[src/rtl/id_ex_pipe_pkg.sv]
// Shared types and control-bit indices for the ID/EX pipeline register.
// Field layout of the decoded control bundle used by ID and EX.
package id_ex_pipe_pkg;

  localparam int CTRL_W = 16;
  localparam int BCNT_W = 16;

  localparam int CTRL_REG_WRITE  = 0;
  localparam int CTRL_MEM_READ   = 1;
  localparam int CTRL_MEM_WRITE  = 2;
  localparam int CTRL_MEM_TO_REG = 3;
  localparam int CTRL_ALU_SRC    = 4;
  localparam int CTRL_REG_DST    = 5;
  localparam int CTRL_JAL        = 6;
  localparam int CTRL_SYSCALL    = 7;
  localparam int CTRL_ALU_OP_LO  = 8;
  localparam int CTRL_ALU_OP_HI  = 11;

  typedef struct packed {
    logic [4:0]  rs;
    logic [4:0]  rt;
    logic [4:0]  rd;
    logic [31:0] imm;
    logic [31:0] pc_plus_4;
    logic [31:0] instr;
    logic [31:0] rd1;
    logic [31:0] rd2;
  } id_ex_t;

endpackage

[src/rtl/id_ex_pipe_hazard_unit.sv]
// Load-use hazard detection for the ID/EX boundary.
// Purely combinational; drives the IF/ID freeze.
module id_ex_pipe_hazard_unit (
  input  logic       rst,
  input  logic       flush,
  input  logic       ex_stall,
  input  logic       ex_valid,
  input  logic       ex_mem_read,
  input  logic [4:0] ex_rt,
  input  logic       id_valid,
  input  logic [4:0] id_rs,
  input  logic [4:0] id_rt,
  input  logic       id_uses_rt,
  output logic       hz,
  output logic       stall_if_id
);

  logic rs_hit;
  logic rt_hit;

  assign rs_hit = (ex_rt == id_rs);
  assign rt_hit = id_uses_rt & (ex_rt == id_rt);

  // $zero is never a real producer, so it cannot cause a load-use stall
  assign hz = ex_valid & ex_mem_read & (ex_rt != 5'd0)
            & id_valid & (rs_hit | rt_hit);

  assign stall_if_id = ~rst & ~flush & (ex_stall | hz);

endmodule

[src/rtl/id_ex_pipe.sv]
// ID/EX pipeline register with load-use bubble insertion,
// EX hold, branch flush and a saturating bubble counter.
module id_ex_pipe
  import id_ex_pipe_pkg::*;
#(
  parameter int CTRL_W = 16,
  parameter int BCNT_W = 16
) (
  input  logic              clk,
  input  logic              rst,
  input  logic              id_valid,
  input  logic [4:0]        id_rs,
  input  logic [4:0]        id_rt,
  input  logic [4:0]        id_rd,
  input  logic              id_uses_rt,
  input  logic [31:0]       id_imm,
  input  logic [31:0]       id_pc_plus_4,
  input  logic [31:0]       id_instr,
  input  logic [CTRL_W-1:0] id_ctrl,
  input  logic [31:0]       rf_rd1,
  input  logic [31:0]       rf_rd2,
  input  logic              ex_stall,
  input  logic              flush,
  output logic              stall_if_id,
  output logic              ex_valid,
  output logic [4:0]        ex_rs,
  output logic [4:0]        ex_rt,
  output logic [4:0]        ex_rd,
  output logic [31:0]       ex_imm,
  output logic [31:0]       ex_pc_plus_4,
  output logic [31:0]       ex_instr,
  output logic [31:0]       ex_rd1,
  output logic [31:0]       ex_rd2,
  output logic [CTRL_W-1:0] ex_ctrl,
  output logic [BCNT_W-1:0] bubble_count
);

  id_ex_t            bank;
  id_ex_t            bank_in;
  logic              valid_q;
  logic [CTRL_W-1:0] ctrl_q;
  logic [BCNT_W-1:0] bcnt_q;
  logic              hz;

  id_ex_pipe_hazard_unit u_hazard (
    .rst         (rst),
    .flush       (flush),
    .ex_stall    (ex_stall),
    .ex_valid    (valid_q),
    .ex_mem_read (ctrl_q[CTRL_MEM_READ]),
    .ex_rt       (bank.rt),
    .id_valid    (id_valid),
    .id_rs       (id_rs),
    .id_rt       (id_rt),
    .id_uses_rt  (id_uses_rt),
    .hz          (hz),
    .stall_if_id (stall_if_id)
  );

  assign bank_in = '{
    rs:        id_rs,
    rt:        id_rt,
    rd:        id_rd,
    imm:       id_imm,
    pc_plus_4: id_pc_plus_4,
    instr:     id_instr,
    rd1:       rf_rd1,
    rd2:       rf_rd2
  };

  always_ff @(posedge clk) begin
    if (rst) begin
      bank    <= '0;
      valid_q <= 1'b0;
      ctrl_q  <= '0;
      bcnt_q  <= '0;
    end else if (flush) begin
      bank    <= '0;
      valid_q <= 1'b0;
      ctrl_q  <= '0;
    end else if (ex_stall) begin
      bank    <= bank;
      valid_q <= valid_q;
      ctrl_q  <= ctrl_q;
    end else if (hz) begin
      bank    <= '0;
      valid_q <= 1'b0;
      ctrl_q  <= '0;
      if (bcnt_q != '1)
        bcnt_q <= bcnt_q + 1'b1;
    end else begin
      bank    <= bank_in;
      valid_q <= id_valid;
      ctrl_q  <= id_valid ? id_ctrl : '0;
    end
  end

  assign ex_valid     = valid_q;
  assign ex_ctrl      = ctrl_q;
  assign ex_rs        = bank.rs;
  assign ex_rt        = bank.rt;
  assign ex_rd        = bank.rd;
  assign ex_imm       = bank.imm;
  assign ex_pc_plus_4 = bank.pc_plus_4;
  assign ex_instr     = bank.instr;
  assign ex_rd1       = bank.rd1;
  assign ex_rd2       = bank.rd2;
  assign bubble_count = bcnt_q;

endmodule
[config.mk]
export PLATFORM = ihp-sg13g2
export DESIGN_NAME = id_ex_pipe
export DESIGN_NICKNAME = d
export VERILOG_FILES = /design/src/rtl/id_ex_pipe_pkg.sv /design/src/rtl/id_ex_pipe_hazard_unit.sv /design/src/rtl/id_ex_pipe.sv
export SDC_FILE = /design/constraint.sdc
export NUM_CORES = 1
export LEC_CHECK = 0
export BUFFER_PORTS_ARGS = -buffer_cell sg13g2_buf_2
export CORE_MARGIN = 35
export CORE_UTILIZATION = 50
export CTS_CLUSTER_DIAMETER = 200
export DETAILED_ROUTE_END_ITERATION = 7
export PLACE_DENSITY = 0.83
export SLEW_MARGIN = 20
export SYNTH_ARGS = -nofsm -noshare
export SYNTH_HDL_FRONTEND = slang
export SYNTH_SLANG_ARGS = --single-unit
[constraint.sdc]
create_clock -name clk -period 1.51 [get_ports clk]
set_input_delay 0.2265 -clock clk [delete_from_list [all_inputs] [get_ports clk]]
set_output_delay 0.2265 -clock clk [all_outputs]
set_load 0.1 [all_outputs]
==> results of run 1 <==
kinds of logic after synthesis:
family / share of synthesized area [%]
AOI/OAI and AO/OA: 11.5
xor gates and xnor gates: 0.870
buffers and inverters: 12.2
DFF: 61.1
muxes: 0.979
other: 0.0435
and+or+nand+nor: 13.3
repair_timing:
action | in CTS | in global routing
pin swaps | 5 | 5
resized for setup | 6 | 38
setup buffers | 10 | 4
endpoints found under the setup margin | 22 | 156
cells in the mapped netlist (2+ instances only):
library cell / instances
a21oi_1: 6
and2_1: 3
and4_1: 5
buf_1: 26
buf_16: 12
buf_2: 4
buf_4: 3
buf_8: 9
dfrbpq_1: 208
inv_1: 187
mux2_1: 9
nand2_1: 214
nand3_1: 8
nand4_1: 3
nor2_1: 16
nor2b_1: 7
nor3_1: 10
nor4_1: 4
o21ai_1: 199
or2_1: 2
or3_1: 5
xor2_1: 9
worst max-delay path: stages, from the launching register on:
cell and delay (ns):
dfrbpq_2 0.21, xor2_1 0.13, nor3_2 0.12, a22oi_1 0.13, buf_2 0.12, o21ai_1 0.08, and2_2 0.14, buf_16 0.10
power groups by stage:
stage	Clock [mW]	Combinational (mW)	Sequential (mW)
floorplan	0	0.312	8.28
global placement	0	1.18	7.76
detailed placement	0	1.19	7.77
CTS	4.49	1.21	7.71
global route	4.66	1.32	7.72
finish	4.46	1.25	7.71
cell type report:
class / instances / area (µm²)
Sequential cell: 208 / 10200
Fill cell: 1405 / 8850
Timing Repair Buffer: 510 / 4960
Multi-Input combinational cell: 510 / 4480
Tie cell: 208 / 1510
Clock buffer: 33 / 1390
Inverter: 187 / 1020
placed cells by master, fill, tap and decap left out, types with 6 or more instances in the layout:
| cell type | n |
|---|---|
| o21ai_1 | 199 |
| nand2_1 | 214 |
| nand3_1 | 8 |
| buf_16 | 31 |
| xor2_1 | 9 |
| mux2_1 | 9 |
| buf_1 | 59 |
| inv_1 | 187 |
| tiehi | 208 |
| nor2b_1 | 7 |
| dfrbpq_1 | 203 |
| nor2_1 | 15 |
| buf_2 | 417 |
| a21oi_1 | 6 |
| nor3_1 | 8 |
| buf_4 | 13 |
| buf_8 | 23 |
routing by layer:
layer / vias up / track usage [%] / wire [µm]
Metal5: - / 0 / 9
Metal4: 2 / 0.284 / 1760
Metal3: 249 / 15.6 / 21900
Metal2: 3662 / 23.3 / 25200
Metal1: 4337 / - / -
worst max-delay path by stage:
stage                     from                to  slack [ns]  cells after the start
4_1_cts               ex_rt[3]       stall_if_id       -0.09                      7
5_1_grt               ex_rt[4]       stall_if_id       -0.18                      7
3_3_place_gp          id_rt[0]        ex_rd2[21]        0.09                      9
2_1_floorplan  bubble_count[3]  bubble_count[11]       0.005                      6
3_5_place_dp          id_rt[1]   ex_pc_plus_4[5]       -0.14                     10
6_report              ex_rt[4]       stall_if_id       -0.05                      7
flip-flops by register name, indices dropped and copies added, names as in the netlist, 16 cells and up:
register and flops:
ex_ctrl 16, ex_imm 32, ex_rd1 32, ex_pc_plus_4 32
bubble_count 16, ex_instr 32, ex_rd2 32
through the flow:
| stage | instance area, µm² | utilization, % |
|---|---|---|
| 4_1_cts | 23300 | 71.9 |
| 6_report | 23600 | 72.7 |
| 2_1_floorplan | 18200 | - |
| 3_3_place_gp | 21800 | 67.2 |
| 5_1_grt | 23600 | 72.7 |
| 3_5_place_dp | 21800 | 67.2 |
==> impl_metrics.json, run 1 <==
{
  "status": "finished, violations left",
  "violations": "setup timing",
  "cell_internal_pwr_mw": 10.9,
  "core_area_um2": 32400,
  "power.total_mw": 13.4,
  "finalHoldViolations": 0,
  "drt_wl_total_mm": 48.9,
  "h-tree-depth": 2,
  "grt.total_usage_pct": 9.61,
  "cts_buffers": 31,
  "diodes": 0,
  "synthToLayoutAreaGrowth_pct": 41.1,
  "critPathArrivalTime_ns": 1.34,
  "post-place-ws_ns": -0.138,
  "p_sw_mw": 2.49,
  "drc": 0,
  "max_freq_mhz": 640,
  "start_util_pct": 51.5,
  "start_kind": "flip-flop",
  "tapCellCount": 0,
  "tns_ns": -0.0519,
  "timing.rr.end": "bubble_count[12]",
  "reg2reg_from": "ex_rt[4]",
  "antenna_found_initial": 0,
  "rsz0062_at_grt": "true",
  "yosys_warnings": 1,
  "port_buffers": 405,
  "drtPass1Iterations": 5,
  "synth_flop_cell": "dfrbpq_1",
  "path_class": "flip-flop to output port",
  "synthTopCellsByArea": "dfrbpq_1 61%, o21ai_1 11%, nand2_1 9.3%",
  "regToRegSetupSlack_ns": 0.05,
  "p_per_area_nw_per_um2": 569,
  "fin_nets": 1853,
  "hold_path.class": "input pin to flip-flop",
  "hold_path_depth": 3,
  "end_kind": "output port",
  "syn_area_um2": 16700,
  "peakVddDrop_v": 0.00937,
  "drv_fanout": 0,
  "holdWs_ns": 0.0988,
  "root_buffer": "buf_8",
  "clk_latency_ns": 0.30,
  "skew_ns": 0.00902,
  "gp_congestion": 0.621,
  "cp.required_ns": 1.28,
  "report.final.slew_viol_count": 0,
  "synth_seq_cells": 208,
  "io_pins": 406,
  "syn_inst": 960,
  "clockBufferDepth": 3,
  "hold_buffers": 0,
  "leakage_nw": 736,
  "hpwl_mm": 41.0,
  "path_clk_slew_ns": 0.03,
  "synth_top_area_share_pct": 61.1,
  "synth-seq-area-share_pct": 61.1,
  "path_max_fanout": 5,
  "final_cells": 1656,
  "vias_per_cell": 4.98,
  "drive_gt1_share_pct": 30.0,
  "die_x_um": 253,
  "p_seq_share_pct": 57.5,
  "yosysUniqueCellTypes": 33,
  "finalCritPeriodShare_pct": 103,
  "comb_power_share_pct": 9.3,
  "clock_power_share_pct": 33.2,
  "drv_cap": 0,
  "grt_pass1_vias": 8316,
  "fin_crit_ns": 1.56,
  "postRouteAntennaNets": 0,
  "cts_tree": "built",
  "syn_avg_cell_area_um2": 17.4,
  "setup_ws_ns": -0.0519,
  "row_count": 47,
  "drtIter0Drc": 530,
  "ff2ff_path_depth": 8,
  "relSlewSlack_pct": 89.7,
  "dr_total_vias": 8250,
  "dp_cells": 1610,
  "gr-total-overflow": 0,
  "wl_per_cell_um": 29.5,
  "setup_viol": 1,
  "grt_max_degree": 9,
  "min_to": "ex_rd1[4]",
  "holdCritStartpoint": "rf_rd1[4]",
  "p_sw_share_pct": 18.5,
  "tightest_slew_ns": 0.259,
  "die_h_um": 253,
  "cts_sinks": 208,
  "grt_pass1_wl_mm": 68.7,
  "yosysTopAreaCell": "dfrbpq_1",
  "die_area_um2": 63800
}
Power figures use the tool's default switching activity.
==> run 2, diff against run 1 <==
--- a/config.mk
+++ b/config.mk
@@ -6,9 +6,9 @@
 export NUM_CORES = 1
 export LEC_CHECK = 0
 export BUFFER_PORTS_ARGS = -buffer_cell sg13g2_buf_2
+export CORE_ASPECT_RATIO = 0.8
 export CORE_MARGIN = 35
 export CORE_UTILIZATION = 50
-export CTS_CLUSTER_DIAMETER = 200
 export DETAILED_ROUTE_END_ITERATION = 7
 export PLACE_DENSITY = 0.83
 export SLEW_MARGIN = 20
==> impl_metrics.json, run 2 (synthesis gave the netlist of run 1 again) <==
{
  "status": "finished, violations left",
  "violations": "setup timing",
  "die_h_um": 233,
  "postRouteAntennaNets": 0,
  "ff2ff_path_depth": 8,
  "rsz0062_at_grt": "true",
  "vias_per_cell": 5.05,
  "cts_sinks": 208,
  "diodes": 0,
  "finalHoldViolations": 0,
  "drive_gt1_share_pct": 30.9,
  "min_to": "ex_instr[7]",
  "metal2Wirelength_mm": 26.4,
  "setup_ws_ns": -0.125,
  "drv_fanout": 0,
  "drtIter0Drc": 489,
  "regToRegSetupSlack_ns": 0,
  "drv_cap": 0,
  "gr-total-overflow": 0,
  "hpwl_mm": 41.6,
  "critPathArrivalTime_ns": 1.41,
  "stdcell_area_um2": 24100,
  "holdWs_ns": 0.0990,
  "drt_wl_total_mm": 50.7,
  "final_cell_mix": "428 x buf_2, 214 x nand2_1, 208 x tiehi, 203 x dfrbpq_1, 199 x o21ai_1",
  "metal3_length_mm": 22.1,
  "port_buffers": 405,
  "cts_tree": "built",
  "path_max_fanout": 4,
  "p_per_area_nw_per_um2": 560,
  "wl_per_cell_um": 30.6,
  "tapCellCount": 0,
  "report.final.slew_viol_count": 0,
  "core_area_um2": 32400,
  "clockBufferDepth": 3,
  "crit_path_top_delay_cell": "dfrbpq_2",
  "grt_pass1_vias": 8367,
  "grt_max_degree": 9,
  "hold_path_depth": 3,
  "drc": 0,
  "gp_congestion": 0.628,
  "setup_viol": 3,
  "max_stage_delay_ns": 0.20,
  "drtPass1Iterations": 5,
  "grt_pass1_wl_mm": 68.6,
  "dp_cells": 1604,
  "start_kind": "flip-flop",
  "cts_buffers": 31,
  "die_x_um": 274,
  "h-tree-depth": 2,
  "grt.total_usage_pct": 9.62,
  "hold_buffers": 0,
  "cp.required_ns": 1.28,
  "hold_path.class": "input pin to flip-flop",
  "fin_crit_ns": 1.64,
  "synthToLayoutAreaGrowth_pct": 44.2,
  "root_buffer": "buf_8",
  "reg2reg_from": "ex_rt[1]",
  "die_area_um2": 64000,
  "skew_ns": 0.0126,
  "fin_nets": 1854,
  "row_count": 42,
  "path_class": "flip-flop to output port",
  "finalCritPeriodShare_pct": 108,
  "cp.buffers_inverters": 2,
  "io_pins": 406,
  "metal4WireLength_mm": 2.12,
  "path_clk_slew_ns": 0.03,
  "crit_chain": "xor2_1 -> nor4_2 -> a22oi_1 -> buf_2 -> o21ai_1 -> and2_2 -> buf_16",
  "placed_area_um2": 21800,
  "tightest_slew_ns": 0.249,
  "leakage_nw": 721,
  "start_util_pct": 51.5,
  "mostFrequentLayoutCell": "buf_2",
  "end_kind": "output port",
  "final_cells": 1657,
  "antenna_found_initial": 0,
  "timing.rr.end": "bubble_count[11]",
  "peakVddDrop_v": 0.0122,
  "critPathTopFamily": "simple AND/OR/NAND/NOR gates",
  "dr_total_vias": 8375,
  "max_freq_mhz": 612,
  "clk_latency_ns": 0.30,
  "holdCritStartpoint": "id_instr[7]",
  "relSlewSlack_pct": 90.1
}
run 2: layout make-up:
type                       count  area, µm²
clock buffer                  33       1390
fill                        1352       8330
inverter                     187       1020
multi-input combinational    510       4470
sequential                   208      10200
tie                          208       1510
timing repair buffer         511       5480
run 2: worst max path at each step:
| stage | depth (start not counted) | startpoint | end | slack (ns) |
|---|---|---|---|---|
| final | 7 | ex_rt[1] | stall_if_id | -0.13 |
| after global routing | 7 | ex_rt[1] | stall_if_id | -0.18 |
| after CTS | 7 | ex_rt[3] | stall_if_id | -0.13 |
| after detailed placement | 10 | id_rt[1] | ex_rd2[2] | -0.20 |
| after global placement | 9 | id_rt[0] | ex_pc_plus_4[2] | -0.01 |
| after floorplan | 6 | bubble_count[3] | bubble_count[11] | 0.005 |
run 2: metal layers:
layer	track usage [%]	part of all wire, %	up-vias
Metal5	0	0.022	-
Metal4	0.305	4.2	4
Metal3	15.7	44	257
Metal2	23.3	52	3772
Metal1	-	-	4342
run 2: where the power goes:
group / internal, mW / switching [mW]
combinational: 0.393 / 0.913
clock: 2.92 / 1.54
sequential: 7.65 / 0.0546
run 2: worst min-delay path: cells and delay by family:
kind                   cells  cell delay, ns
AO/OA/AOI/OAI              1            0.04
buffers and inverters      2            0.09
run 2: what timing repair did:
| item | CTS | global route |
|---|---|---|
| pin swaps | 6 | 21 |
| setup buffers | 7 | 23 |
| endpoints found under the setup margin | 16 | 106 |
| gates cloned | 0 | 0 |
| gates resized for setup | 2 | 73 |
run 2: per-stage QoR:
stage	setup slack, ns	power [mW]	setup TNS, ns	utilization, %
3_3_place_gp	-0.00951	8.94	-0.0528	67.1
6_report	-0.125	13.5	-0.131	74.3
4_1_cts	-0.131	13.4	-0.136	71.7
2_1_floorplan	0.00495	8.59	0	-
5_1_grt	-0.180	13.8	-3.98	74.3
3_5_place_dp	-0.198	8.97	-5.64	67.2
